### src/rtl/fifo_stream_pkg.sv
// Shared types for the FIFO stream reader: skid depth, pointer and occupancy.
package fifo_stream_pkg;

    localparam int unsigned SKID_DEPTH = 3;

    typedef logic [1:0] ptr_t;
    typedef logic [1:0] occ_t;

    function automatic ptr_t ptr_next(input ptr_t p);
        return (p == ptr_t'(SKID_DEPTH - 1)) ? ptr_t'(0) : p + ptr_t'(1);
    endfunction

endpackage

### src/rtl/fifo_stream_reader_skid_buffer3.sv
// Three-entry circular skid buffer; clear empties it, reset also zeroes storage.
module skid_buffer3
    import fifo_stream_pkg::*;
#(
    parameter int WIDTH = 32
) (
    input  logic             clk,
    input  logic             reset,
    input  logic             clear,
    input  logic             push,
    input  logic             pop,
    input  logic [WIDTH-1:0] din,
    output logic [WIDTH-1:0] dout,
    output occ_t             occ
);

    logic [WIDTH-1:0] mem [SKID_DEPTH];
    ptr_t             rd_ptr;
    ptr_t             wr_ptr;

    always_ff @(posedge clk) begin
        if (reset || clear) begin
            rd_ptr <= '0;
            wr_ptr <= '0;
            occ    <= '0;
            if (reset) begin
                for (int i = 0; i < SKID_DEPTH; i++) begin
                    mem[i] <= '0;
                end
            end
        end else begin
            if (push) begin
                mem[wr_ptr] <= din;
                wr_ptr      <= ptr_next(wr_ptr);
            end
            if (pop) begin
                rd_ptr <= ptr_next(rd_ptr);
            end
            unique case ({push, pop})
                2'b10:   occ <= occ + occ_t'(1);
                2'b01:   occ <= occ - occ_t'(1);
                default: occ <= occ;
            endcase
        end
    end

    assign dout = mem[rd_ptr];

endmodule

### src/rtl/fifo_stream_reader.sv
// Turns a registered-read FIFO into a valid/ready stream via a 3-deep skid buffer.
// Define FIFO_STREAM_READER_STATS_EN to add xfer_count/stall_count outputs.
module fifo_stream_reader
    import fifo_stream_pkg::*;
#(
    parameter int WIDTH = 32
) (
    input  logic             clk,
    input  logic             reset,
    input  logic             fifo_empty,
    input  logic [WIDTH-1:0] fifo_data_out,
    output logic             fifo_rd_en,
    input  logic             flush,
    input  logic             m_ready,
    output logic             m_valid,
`ifdef FIFO_STREAM_READER_STATS_EN
    output logic [WIDTH-1:0] m_data,
    output logic [31:0]      xfer_count,
    output logic [31:0]      stall_count
`else
    output logic [WIDTH-1:0] m_data
`endif
);

    logic       inflight;
    occ_t       occ;
    logic [2:0] committed;
    logic       push;
    logic       pop;

    // Credit check uses only registered state, so m_ready never reaches fifo_rd_en.
    assign committed  = 3'(occ) + 3'(inflight);
    assign fifo_rd_en = !fifo_empty && !flush && !reset
                        && (committed < 3'(SKID_DEPTH));

    assign push    = inflight && !flush && !reset;
    assign m_valid = (occ != '0);
    assign pop     = m_valid && m_ready;

    always_ff @(posedge clk) begin
        if (reset) begin
            inflight <= 1'b0;
        end else begin
            inflight <= fifo_rd_en;
        end
    end

    skid_buffer3 #(
        .WIDTH (WIDTH)
    ) u_skid (
        .clk   (clk),
        .reset (reset),
        .clear (flush),
        .push  (push),
        .pop   (pop),
        .din   (fifo_data_out),
        .dout  (m_data),
        .occ   (occ)
    );

`ifdef FIFO_STREAM_READER_STATS_EN
    always_ff @(posedge clk) begin
        if (reset) begin
            xfer_count  <= '0;
            stall_count <= '0;
        end else begin
            if (pop) begin
                xfer_count <= xfer_count + 32'd1;
            end
            if (m_valid && !m_ready) begin
                stall_count <= stall_count + 32'd1;
            end
        end
    end
`endif

endmodule

### config.mk
export PLATFORM = ihp-sg13g2
export DESIGN_NAME = fifo_stream_reader
export DESIGN_NICKNAME = d
export VERILOG_FILES = /design/src/rtl/fifo_stream_pkg.sv /design/src/rtl/fifo_stream_reader_skid_buffer3.sv /design/src/rtl/fifo_stream_reader.sv
export SDC_FILE = /design/constraint.sdc
export NUM_CORES = 1
export LEC_CHECK = 0
export BUFFER_PORTS_ARGS = -buffer_cell sg13g2_buf_2
export CORE_UTILIZATION = 40
export CTS_BUF_LIST = sg13g2_buf_4
export DETAILED_ROUTE_END_ITERATION = 16
export PLACE_DENSITY = 0.68
export SKIP_LAST_GASP = 1
export SLEW_MARGIN = 20
export SYNTH_ARGS = -nofsm -noshare
export SYNTH_HDL_FRONTEND = slang
export SYNTH_HIERARCHICAL = 1
export SYNTH_SLANG_ARGS = --single-unit
### constraint.sdc
create_clock -name clk -period 1.6 [get_ports clk]
set_clock_uncertainty 0.15 [all_clocks]
set_input_delay 0.16 -clock clk [delete_from_list [all_inputs] [get_ports clk]]
set_output_delay 0.16 -clock clk [all_outputs]
set_load 0.03 [all_outputs]
=== Word level (Yosys, flattened, before mapping) ===
Memories as Yosys holds them, arrays and structs flattened. A register that Yosys moved wholly into a read port is not among the register bits.
Cells that the tools add are included.

* Bits in registers: 7
* RAM bits: 96
* Output and inout bits: 34
* Word-level logic and storage cells: 42
* Memories kept: 1

{| class="wikitable"
|+ Memory list
! name !! depth !! bits a word !! rd ports !! clocked after Yosys merged registers in !! write ports !! RTL line !! RTL
|-
| u_skid.mem || 3 || 32 || 1 || 1 || 3 || fifo_stream_reader_skid_buffer3.sv:17 || <nowiki>logic [WIDTH-1:0] mem [SKID_DEPTH];</nowiki>
|}

* Add/sub/neg operators: 5
* Magnitude comparators: 1
* Equality and inequality tests: 4
* Mux-type cells: 14
* Reduce and logical (&&, ||, !) cells: 13

{| class="wikitable"
|+ Operator list
! cell !! count
|-
| $mux W32 || 1
|-
| $reduce_or A32 Y1 || 1
|-
| $mux W2 || 5
|-
| $mux W1 || 7
|-
| $add A2 B1 Y2 const B || 3
|-
| $eq A2 B2 Y1 const B || 3
|-
| $logic_and A1 B1 Y1 || 6
|-
| $pmux W2 S2 || 1
|-
| $reduce_bool A2 Y1 || 2
|-
| $add A2 B1 Y3 || 1
|-
| $logic_not A1 Y1 || 3
|-
| $lt A3 B2 Y1 const B || 1
|-
| $eq A2 B1 Y1 const B || 1
|-
| $sub A2 B1 Y2 const B || 1
|-
| $logic_or A1 B1 Y1 || 1
|}

=== Depth between registers and ports, before layout ===
Gate-level depths: netlist (run 1).

* Depth after elaboration: 8
* Mapped depth: 7
* Depth with buffers taken out: 5

=== Modules after synthesis ===
Netlist (run 1), hierarchy kept.

{| class="wikitable"
|+ Modules (own cells, without submodules)
! module !! instances !! cells an instance !! area each (sq um)
|-
| skid_buffer3 || 1 || 459 || 11869.8
|-
| fifo_stream_reader || 1 || 11 || 139.7
|}

=== Least setup slack after synthesis (run 1) ===
No wires, ideal clock.

* Path type: register to register
* Start point: register inflight
* End point: memory u_skid.mem[1][22]
* Library setup time: 0.118 ns
* Arrival: 1.015 ns
* Slack: 0.317 ns
* Stages on the path, launching flop included: 8
* Clock period less this slack: 1.283 ns
* Cells stage by stage: dfrbpq_1 inv_1 nor3_1 nor2b_2 nand3_1 buf_4 buf_8 mux2_1

{| class="wikitable"
|+ RTL lines
! what !! RTL line !! RTL
|-
| start: declaration || fifo_stream_reader.sv:25 || <nowiki>logic inflight;</nowiki>
|-
| start signal: assignment || fifo_stream_reader.sv:44 || <nowiki>inflight <= fifo_rd_en;</nowiki>
|-
| end: declaration || fifo_stream_reader_skid_buffer3.sv:17 ||
|}

==> impl_metrics.ini, run 1 <==
[outcome]
status = complete, but fails checks
violations = fanout limit

[die]
fp-row-count = 45
tap_cells = 0
initial_utilization_pct = 40.9
die_w_um = 208
io_pins = 71
core-area_mm2 = 0.0294
fp.dieH_um = 208
dieArea_mm2 = 0.0434

[global_route]
grt_overflow = 0
grt_max_degree = 17
groute.usage.overall_pct = 6.71
antenna_found_initial = 0
grt_pass1_wl_um = 33300
grt_pass1_vias = 4911

[power]
swShare_pct = 14.7
p_clk_share_pct = 29.4
p_per_area_mw_per_mm2 = 457
p_int_w = 0.00587
p_leak_nw = 984
ir_worst_vdd_v = 0.00352
p_comb_share_pct = 3.2
p_switching_w = 0.00101
p_seq_share_pct = 67.4

[logic_synthesis]
yosys.area.top_type_share_pct = 55.9
synth_largest_area_cell = dfrbpq_1
netlist_top_cells_area = dfrbpq_1 56%, mux2_1 20%, mux4_1 10%
avgSynthCellArea_um2 = 25.6
netlist_instances = 470
synth_seq_area_share_pct = 55.9
synth_comb_area_leader = multiplexers
synth_flop_cell = dfrbpq_1
synthMuxAreaShare_pct = 29.8
ys_seq_elements = 137
synth_xor_area_share_pct = 0.242
synth-compound-area-share_pct = 0.468
synth-simple-area-share_pct = 9.38
netlist_area_mm2 = 0.0120
yosysWarningCount = 4
synth.distinct_cells = 28

[drt]
wl_metal3_um = 9400
top_layer = Metal4
drt-metal2-wl_um = 11500
drtAntennaViolNets = 0
metal4_length_um = 55
first_iter_violations = 151
drc = 0
via_count = 4220
routed_via_density = 5.36
wl_per_cell_um = 26.6
first_pass_iters = 4
wl_um = 20900

[sta]
min_period_ns = 1.48
layout_setup_ws_ns = 0.122
whs_ns = 0.168
rsz0062_at_grt = false
fmax_mhz = 676
tns_ns = 0
maxSlewHeadroom_pct = 90.7
hold_violations = 0
tightest_slew_ns = 0.234
setup_viol = 0
fin_crit_sh_pct = 92.4
slew_violations = 0
drv_fanout = 1

[worst_hold_path]
hold_class = register to register

[setup_path]
cp_data_required_time_ns = 1.29
crit_path_max_fanout = 7
critPathArrivalTime_ns = 1.17
path_class = register to primary output
cp_common_cell = buf_8
path_cells = buf_8 > buf_8 > mux4_1 > buf_2
endpoint_kind = primary output
cpPeakStageDelay_ns = 0.26
critPathSlowestCell = mux4_1
startpoint_type = register

[clocking]
path_clk_slew_ns = 0.04
cts.sinks = 137
cts_made_buffers = 49
clock_latency_ns = 0.38
cts.htree.levels = 5
clockBufferDepth = 3
cts_tree = done
clockRootBuffer = buf_4

[final_layout]
drive_gt1_share_pct = 18.4
n_antenna_cell = 0
num-nets-final = 817
final_cells = 787
area_growth_pct = 25.5
filler_cell_count = 1603

[place]
dp_cells = 692
dp_hpwl_um = 15500
pre_cts_ws_ns = 0.151
port_buffers = 70
gp_congestion = 0.501

[job]
drv_cap = 0
[metrics by stage]
| stage | power, W | instance area [um2] | utilization (%) |
|---|---|---|---|
| detailed placement | 0.00485 | 13600 | 46.4 |
| global placement | 0.00484 | 13600 | 46.4 |
| floorplan | 0.00478 | 13000 | - |
| CTS | 0.00692 | 15000 | 51.1 |
| global route | 0.00712 | 15100 | 51.3 |
| finish | 0.00688 | 15100 | 51.3 |
[power by group through the flow]
| stage | sequential, W | clock (W) | combinational, W |
|---|---|---|---|
| floorplan | 0.00469 | 0 | 0.0000861 |
| global placement | 0.00469 | 0 | 0.000154 |
| detailed placement | 0.00469 | 0 | 0.000158 |
| CTS | 0.00464 | 0.00207 | 0.000215 |
| global route | 0.00463 | 0.00224 | 0.000244 |
| finish | 0.00464 | 0.00202 | 0.000219 |
[layer usage]
layer,vias to the layer above,GRT usage [%]
Metal3,15,11.1
Metal4,0,0
Metal1,2287,-
Metal2,1918,16.2
Metal5,-,0
[repair_timing]
action / 4_1_cts / 5_1_grt
gates cloned: 0 / 0
hold buffers: 37 / 0
setup buffers: 0 / 0
gates resized for setup: 4 / 8
endpoints found under the hold margin: 137 / 0
setup endpoints to repair: 20 / 26
[critical path: cells and delay by family, from the launching register on]
kind | cells | cell delay [ns]
flip-flops | 1 | 0.20
multiplexers | 1 | 0.26
buffers and inverters | 3 | 0.32
[state kept, by name, summed over array words and instances, names as in the netlist, named ones only]
signal and flops:
inflight 1, u_skid/wr_ptr 2, u_skid/occ 2, u_skid/rd_ptr 2, u_skid/mem 128
[cells in the final DEF, fill, tap and decap left out]
| cell type | n |
|---|---|
| nand3_1 | 2 |
| nand4_1 | 1 |
| nand3b_1 | 1 |
| dfrbpq_1 | 135 |
| nand2_1 | 1 |
| nor2b_1 | 99 |
| mux4_1 | 32 |
| a22oi_1 | 1 |
| nor3_1 | 1 |
| dlygate4sd3_1 | 37 |
| nand2_2 | 1 |
| nor2_1 | 4 |
| nor2b_2 | 1 |
| nor3_2 | 2 |
| tiehi | 137 |
| or2_2 | 1 |
| nand2b_1 | 3 |
| mux2_1 | 130 |
| buf_8 | 7 |
| or2_1 | 1 |
| o21ai_1 | 2 |
| buf_1 | 35 |
| and2_1 | 3 |
| nor2_2 | 1 |
| buf_4 | 55 |
| inv_1 | 12 |
| dfrbpq_2 | 2 |
| a21oi_1 | 3 |
| buf_2 | 75 |
| xnor2_1 | 2 |
[final cells by class]
type	instances	area (um2)	area share (%)
clock buffer	49	711	4.72
clock inverter	9	49.0	0.325
inverter	3	16.3	0.108
multi-input combinational	292	4790	31.8
sequential	137	6720	44.6
tie	137	994	6.60
timing repair buffer	160	1790	11.9
[synthesized netlist by cell type (2+ instances only)]
| master | instances |
|---|---|
| buf_1 | 15 |
| nor3_2 | 2 |
| xnor2_1 | 2 |
| and2_1 | 3 |
| nand2b_1 | 3 |
| mux2_1 | 130 |
| mux4_1 | 32 |
| buf_2 | 5 |
| o21ai_1 | 2 |
| nand3_1 | 2 |
| buf_8 | 10 |
| nor2_1 | 4 |
| a21oi_1 | 3 |
| buf_4 | 6 |
| inv_1 | 3 |
| tiehi | 2 |
| dfrbpq_1 | 137 |
| nor2b_1 | 99 |
[final timing paths]
kind              depth (start not counted)  slack [ns]                 to               from
setup / recovery                          4        0.12         m_data[23]           register
hold / removal                            1        0.17  u_skid/mem[3][12]  u_skid/mem[3][12]
setup reg to reg                          7        0.22  u_skid/mem[3][20]           inflight
hold reg to reg                           1        0.17  u_skid/mem[3][12]  u_skid/mem[3][12]
[cells by family after synthesis]
| family | Yosys count |
|---|---|
| xor gates and xnor gates | 2 |
| DFF | 137 |
| muxes | 162 |
| and+or+nand+nor | 122 |
| AOI/OAI and AO/OA | 6 |
| buffers and inverters | 39 |
| other | 2 |
Note: power is estimated with default switching activity, not from simulation.
==> run 2, diff against run 1 <==
Clock period 1.6 ns to 1.77 ns, I/O delays scaled along.
==> impl_metrics.ini, run 2 (synthesis gave the netlist of run 1 again) <==
[power]
p_per_area_mw_per_mm2 = 418
p_leak_nw = 993
ir_worst_vdd_v = 0.00478
total_power_w = 0.00623

[final_layout]
n_antenna_cell = 0
top_register = u_skid/mem
final_cells = 783
num-nets-final = 813
mostFrequentLayoutCells = 137 x dfrbpq_1, 137 x tiehi, 130 x mux2_1, 99 x nor2b_1, 83 x buf_2
drive_gt1_share_pct = 17.8
largest_register_ffs = 128
final_util_pct = 50.7
area_growth_pct = 24.1

[setup_path]
cp_data_required_time_ns = 1.44
critPathArrivalTime_ns = 1.38
startpoint_type = register
reg2reg_depth = 7
endpoint_kind = primary output
crit_path_max_fanout = 8
path_class = register to primary output

[clocking]
cts.htree.levels = 5
cts.sinks = 137
cts_tree = done
clockRootBuffer = buf_4
cts_made_buffers = 49
postCtsSetupBuffers = 0
clock_latency_ns = 0.39
path_clk_slew_ns = 0.04
clockBufferDepth = 3

[sta]
fin_crit_sh_pct = 96.2
drv_fanout = 1
setup_viol = 0
tns_ns = 0
hold_violations = 0
fmax_mhz = 587
min_period_ns = 1.70
whs_ns = 0.168
rsz0062_at_grt = true
maxSlewHeadroom_pct = 87.8
tightest_slew_ns = 0.306
slew_violations = 0

[die]
fp.dieH_um = 208
dieArea_mm2 = 0.0434
initial_utilization_pct = 40.9
tap_cells = 0
die_w_um = 208
fp-row-count = 45
io_pins = 71
core-area_mm2 = 0.0294

[drt]
via_count = 4231
wl_metal3_um = 9460
first_iter_violations = 148
first_pass_iters = 4
metal4_length_um = 132
wl_um = 20800
drc = 0
routed_via_density = 5.40
drtAntennaViolNets = 0
wl_per_cell_um = 26.6
drt-metal2-wl_um = 11200

[place]
dp_cells = 688
gp_congestion = 0.495
dp_hpwl_um = 15300
port_buffers = 70

[global_route]
grt_pass1_vias = 4863
grt_pass1_wl_um = 32900
groute.usage.overall_pct = 6.70
grt_max_degree = 17
grt_overflow = 0
antenna_found_initial = 0

[job]
drv_cap = 0

[worst_hold_path]
holdPathStages = 1
hold_class = register to register

[outcome]
status = complete, but fails checks
violations = fanout limit
run 2: changes by cell type in the layout (fill, tap and decap cells not counted), sizes merged:
cell / before / now
buf: 172 / 168
run 2: worst paths after layout:
path	start	to	slack (ns)
min	u_skid/mem[3][14]	u_skid/mem[3][14]	0.17
max	register	m_data[30]	0.07
min reg2reg	u_skid/mem[3][14]	u_skid/mem[3][14]	0.17
max reg2reg	inflight	u_skid/mem[2][16]	0.29
run 2: per-stage QoR:
step / instance area (um2) / setup WS (ns)
final: 14900 / 0.0674
after global routing: 14900 / -0.0446
after global placement: 13500 / 0.186
after detailed placement: 13500 / 0.150
after floorplan: 13000 / 0.487
after CTS: 14900 / 0.00799
run 2: critical path: stages (launching register included):
cell      delay, ns
dfrbpq_1       0.28
buf_2          0.27
mux4_1         0.30
buf_2          0.12
run 2: what timing repair did:
item	CTS	global route
endpoints found under the hold margin	137	0
hold buffers	37	0
gates resized for setup	1	1
setup endpoints to repair	7	25
run 2: where the power goes:
part	switching [W]	total, W	internal [W]
registers	0.00000250	0.00419	0.00419
logic	0.000107	0.000197	0.0000895
clock network	0.000821	0.00185	0.00102
run 2: layout make-up:
class	instances	area, um2
Clock inverter	9	49.0
Clock buffer	49	711
Sequential cell	137	6710
Inverter	3	16.3
Fill cell	1608	14500
Multi-Input combinational cell	292	4790
Tie cell	137	994
Timing Repair Buffer	156	1630
run 2: routing by layer:
layer   share of wire, %  vias to the layer above  global-route usage, %
Metal2                54                     1922                   16.1
Metal1                 -                     2281                      -
Metal3                45                       26                   11.1
Metal4              0.63                        2                      0
Metal5            0.0096                        -                      0
==> run 3, diff against run 2 <==
Settings changed: CORE_UTILIZATION 40 to 64, PLACE_DENSITY 0.68 to 0.95, SYNTH_HIERARCHICAL 1 to unset.
==> impl_metrics.ini, run 3 <==
[outcome]
status = complete, but fails checks
violations = fanout limit

[worst_hold_path]
holdPathStages = 4
hp-start = flush
hold_path_end = inflight
hold_class = primary input to register

[logic_synthesis]
yosys.area.top_type_share_pct = 56.7
netlist_area_mm2 = 0.0118
yosysWarningCount = 1
netlist_top_cells_area = dfrbpq_1 57%, mux2_1 20%, mux4_1 10%
avgSynthCellArea_um2 = 25.3
netlist_top_cells_count = 137 x dfrbpq_1, 128 x mux2_1, 99 x nor2b_1
synth_seq_area_share_pct = 56.7
synth.distinct_cells = 24
synth_most_common_cell = dfrbpq_1
ys_seq_elements = 137
netlist_instances = 468
synth_flop_cell = dfrbpq_1
synth_largest_area_cell = dfrbpq_1

[die]
initial_utilization_pct = 66.1
core-area_mm2 = 0.0179
fp.dieH_um = 171
dieArea_mm2 = 0.0292
fp-row-count = 35
io_pins = 71
tap_cells = 0
die_w_um = 171

[sta]
setup_viol = 0
fmax_mhz = 616
layout_setup_ws_ns = 0.146
drv_fanout = 1
tightest_slew_ns = 0.298
whs_ns = 0.0826
hold_violations = 0
min_period_ns = 1.62
tns_ns = 0
maxSlewHeadroom_pct = 88.1
slew_violations = 0
rsz0062_at_grt = false
fin_crit_sh_pct = 91.8

[global_route]
grt_pass1_wl_um = 35800
antenna_found_initial = 0
grt_pass1_vias = 4907
groute.usage.overall_pct = 10.9
grt_overflow = 0
grt_max_degree = 17

[place]
pre_cts_ws_ns = 0.292
place_area_mm2 = 0.0135
gp_congestion = 0.489
port_buffers = 70
dp_hpwl_um = 15300

[job]
drv_cap = 0

[clocking]
cts.sinks = 137
cts_made_buffers = 49
clock_latency_ns = 0.37
clockRootBuffer = buf_4
cts_tree = done
cts.htree.levels = 5
postCtsSetupBuffers = 0
path_clk_slew_ns = 0.04
clockBufferDepth = 3

[drt]
drc = 0
wl_um = 22800
first_pass_iters = 4
first_iter_violations = 252
drtAntennaViolNets = 0
wl_per_cell_um = 29.1
routed_via_density = 5.73
via_count = 4483

[setup_path]
critPathSlowestCell = mux4_1
path_cells = buf_2 > mux4_1 > buf_2
path_class = register to primary output
reg2reg_from = inflight
startpoint_type = register
reg2reg_depth = 5
cpPeakStageDelay_ns = 0.29
endpoint_kind = primary output
cp_common_cell = buf_2
crit_path_max_fanout = 7
critPathArrivalTime_ns = 1.30
cp_data_required_time_ns = 1.44
r2r_slack_ns = 0.36
r2r_end = u_skid.mem[2][2]

[final_layout]
layout_commonest_cell = tiehi
largest_register_ffs = 128
filler_cell_count = 567
num-nets-final = 812
design_area_mm2 = 0.0149
drive_gt1_share_pct = 16.9
area_growth_pct = 25.5
top_register = u_skid.mem
mostFrequentLayoutCells = 137 x tiehi, 135 x dfrbpq_1, 128 x mux2_1, 99 x nor2b_1, 77 x buf_2
n_antenna_cell = 0

[power]
ir_worst_vdd_v = 0.00288
p_switching_w = 0.00101
p_seq_share_pct = 66.2
p_per_area_mw_per_mm2 = 428
swShare_pct = 15.9
p_leak_nw = 304
p_int_w = 0.00535
p_comb_share_pct = 4.0
p_clk_share_pct = 29.7
==> run 3: worst max-delay path, delay by kind of cell (launching register included) <==
family,cells,cell delay [ns]
buffers and inverters,2,0.36
muxes,1,0.29
DFF,1,0.28
==> run 3: power by group through the flow <==
stage	Combinational (W)	Clock (W)	Sequential [W]
6_report	0.000257	0.00189	0.00421
5_1_grt	0.000278	0.00205	0.00421
4_1_cts	0.000244	0.00188	0.00421
3_5_place_dp	0.000195	0	0.00426
3_3_place_gp	0.000188	0	0.00426
2_1_floorplan	0.000120	0	0.00426
==> run 3: through the flow <==
step,cells,power (W),util (%)
2_1_floorplan,604,0.00438,-
3_3_place_gp,688,0.00445,75.4
3_5_place_dp,688,0.00446,75.4
4_1_cts,782,0.00633,82.9
5_1_grt,782,0.00654,83.0
6_report,782,0.00636,83.0
==> run 3: routing by layer <==
| metal | global-route usage (%) | routed length (um) |
|---|---|---|
| Metal4 | 0.467 | 608 |
| Metal5 | 0 | 0 |
| Metal3 | 15.4 | 8910 |
| Metal2 | 29.3 | 13300 |
==> run 3: kinds of logic (layout without fill, tap and decap cells) <==
group | Yosys count | in the layout | share of synthesized area [%]
compound gates | 8 | 8 | 0.613
other cells | 1 | 137 | 0.0613
flops | 137 | 137 | 56.7
xor+xnor | 2 | 2 | 0.245
simple gates | 120 | 120 | 9.26
mux | 160 | 160 | 29.9
buf+inv | 40 | 218 | 3.22
==> run 3: cell type report <==
| type | count | area (um2) | area share (%) |
|---|---|---|---|
| flip-flops and latches | 137 | 6720 | 45.2 |
| clock inverters | 9 | 49.0 | 0.330 |
| multi-input cells | 290 | 4740 | 31.9 |
| clock buffers | 49 | 711 | 4.79 |
| tie cells | 137 | 994 | 6.69 |
| inverters | 3 | 16.3 | 0.110 |
| repair buffers | 157 | 1640 | 11.0 |
==> run 3: how the worst max path moves through the flow <==
stage | startpoint | endpoint | cells after the start
2_1_floorplan | reset | u_skid.mem[2][10] | 6
3_3_place_gp | reset | u_skid.mem[0][22] | 7
3_5_place_dp | reset | u_skid.mem[3][5] | 6
4_1_cts | register | m_data[21] | 3
5_1_grt | register | m_data[29] | 3
6_report | register | m_data[29] | 3
==> run 3: timing repair <==
action	in CTS	in global routing
hold endpoints to repair	132	0
setup endpoints to repair	4	24
resized for setup	1	4
hold buffers	36	0
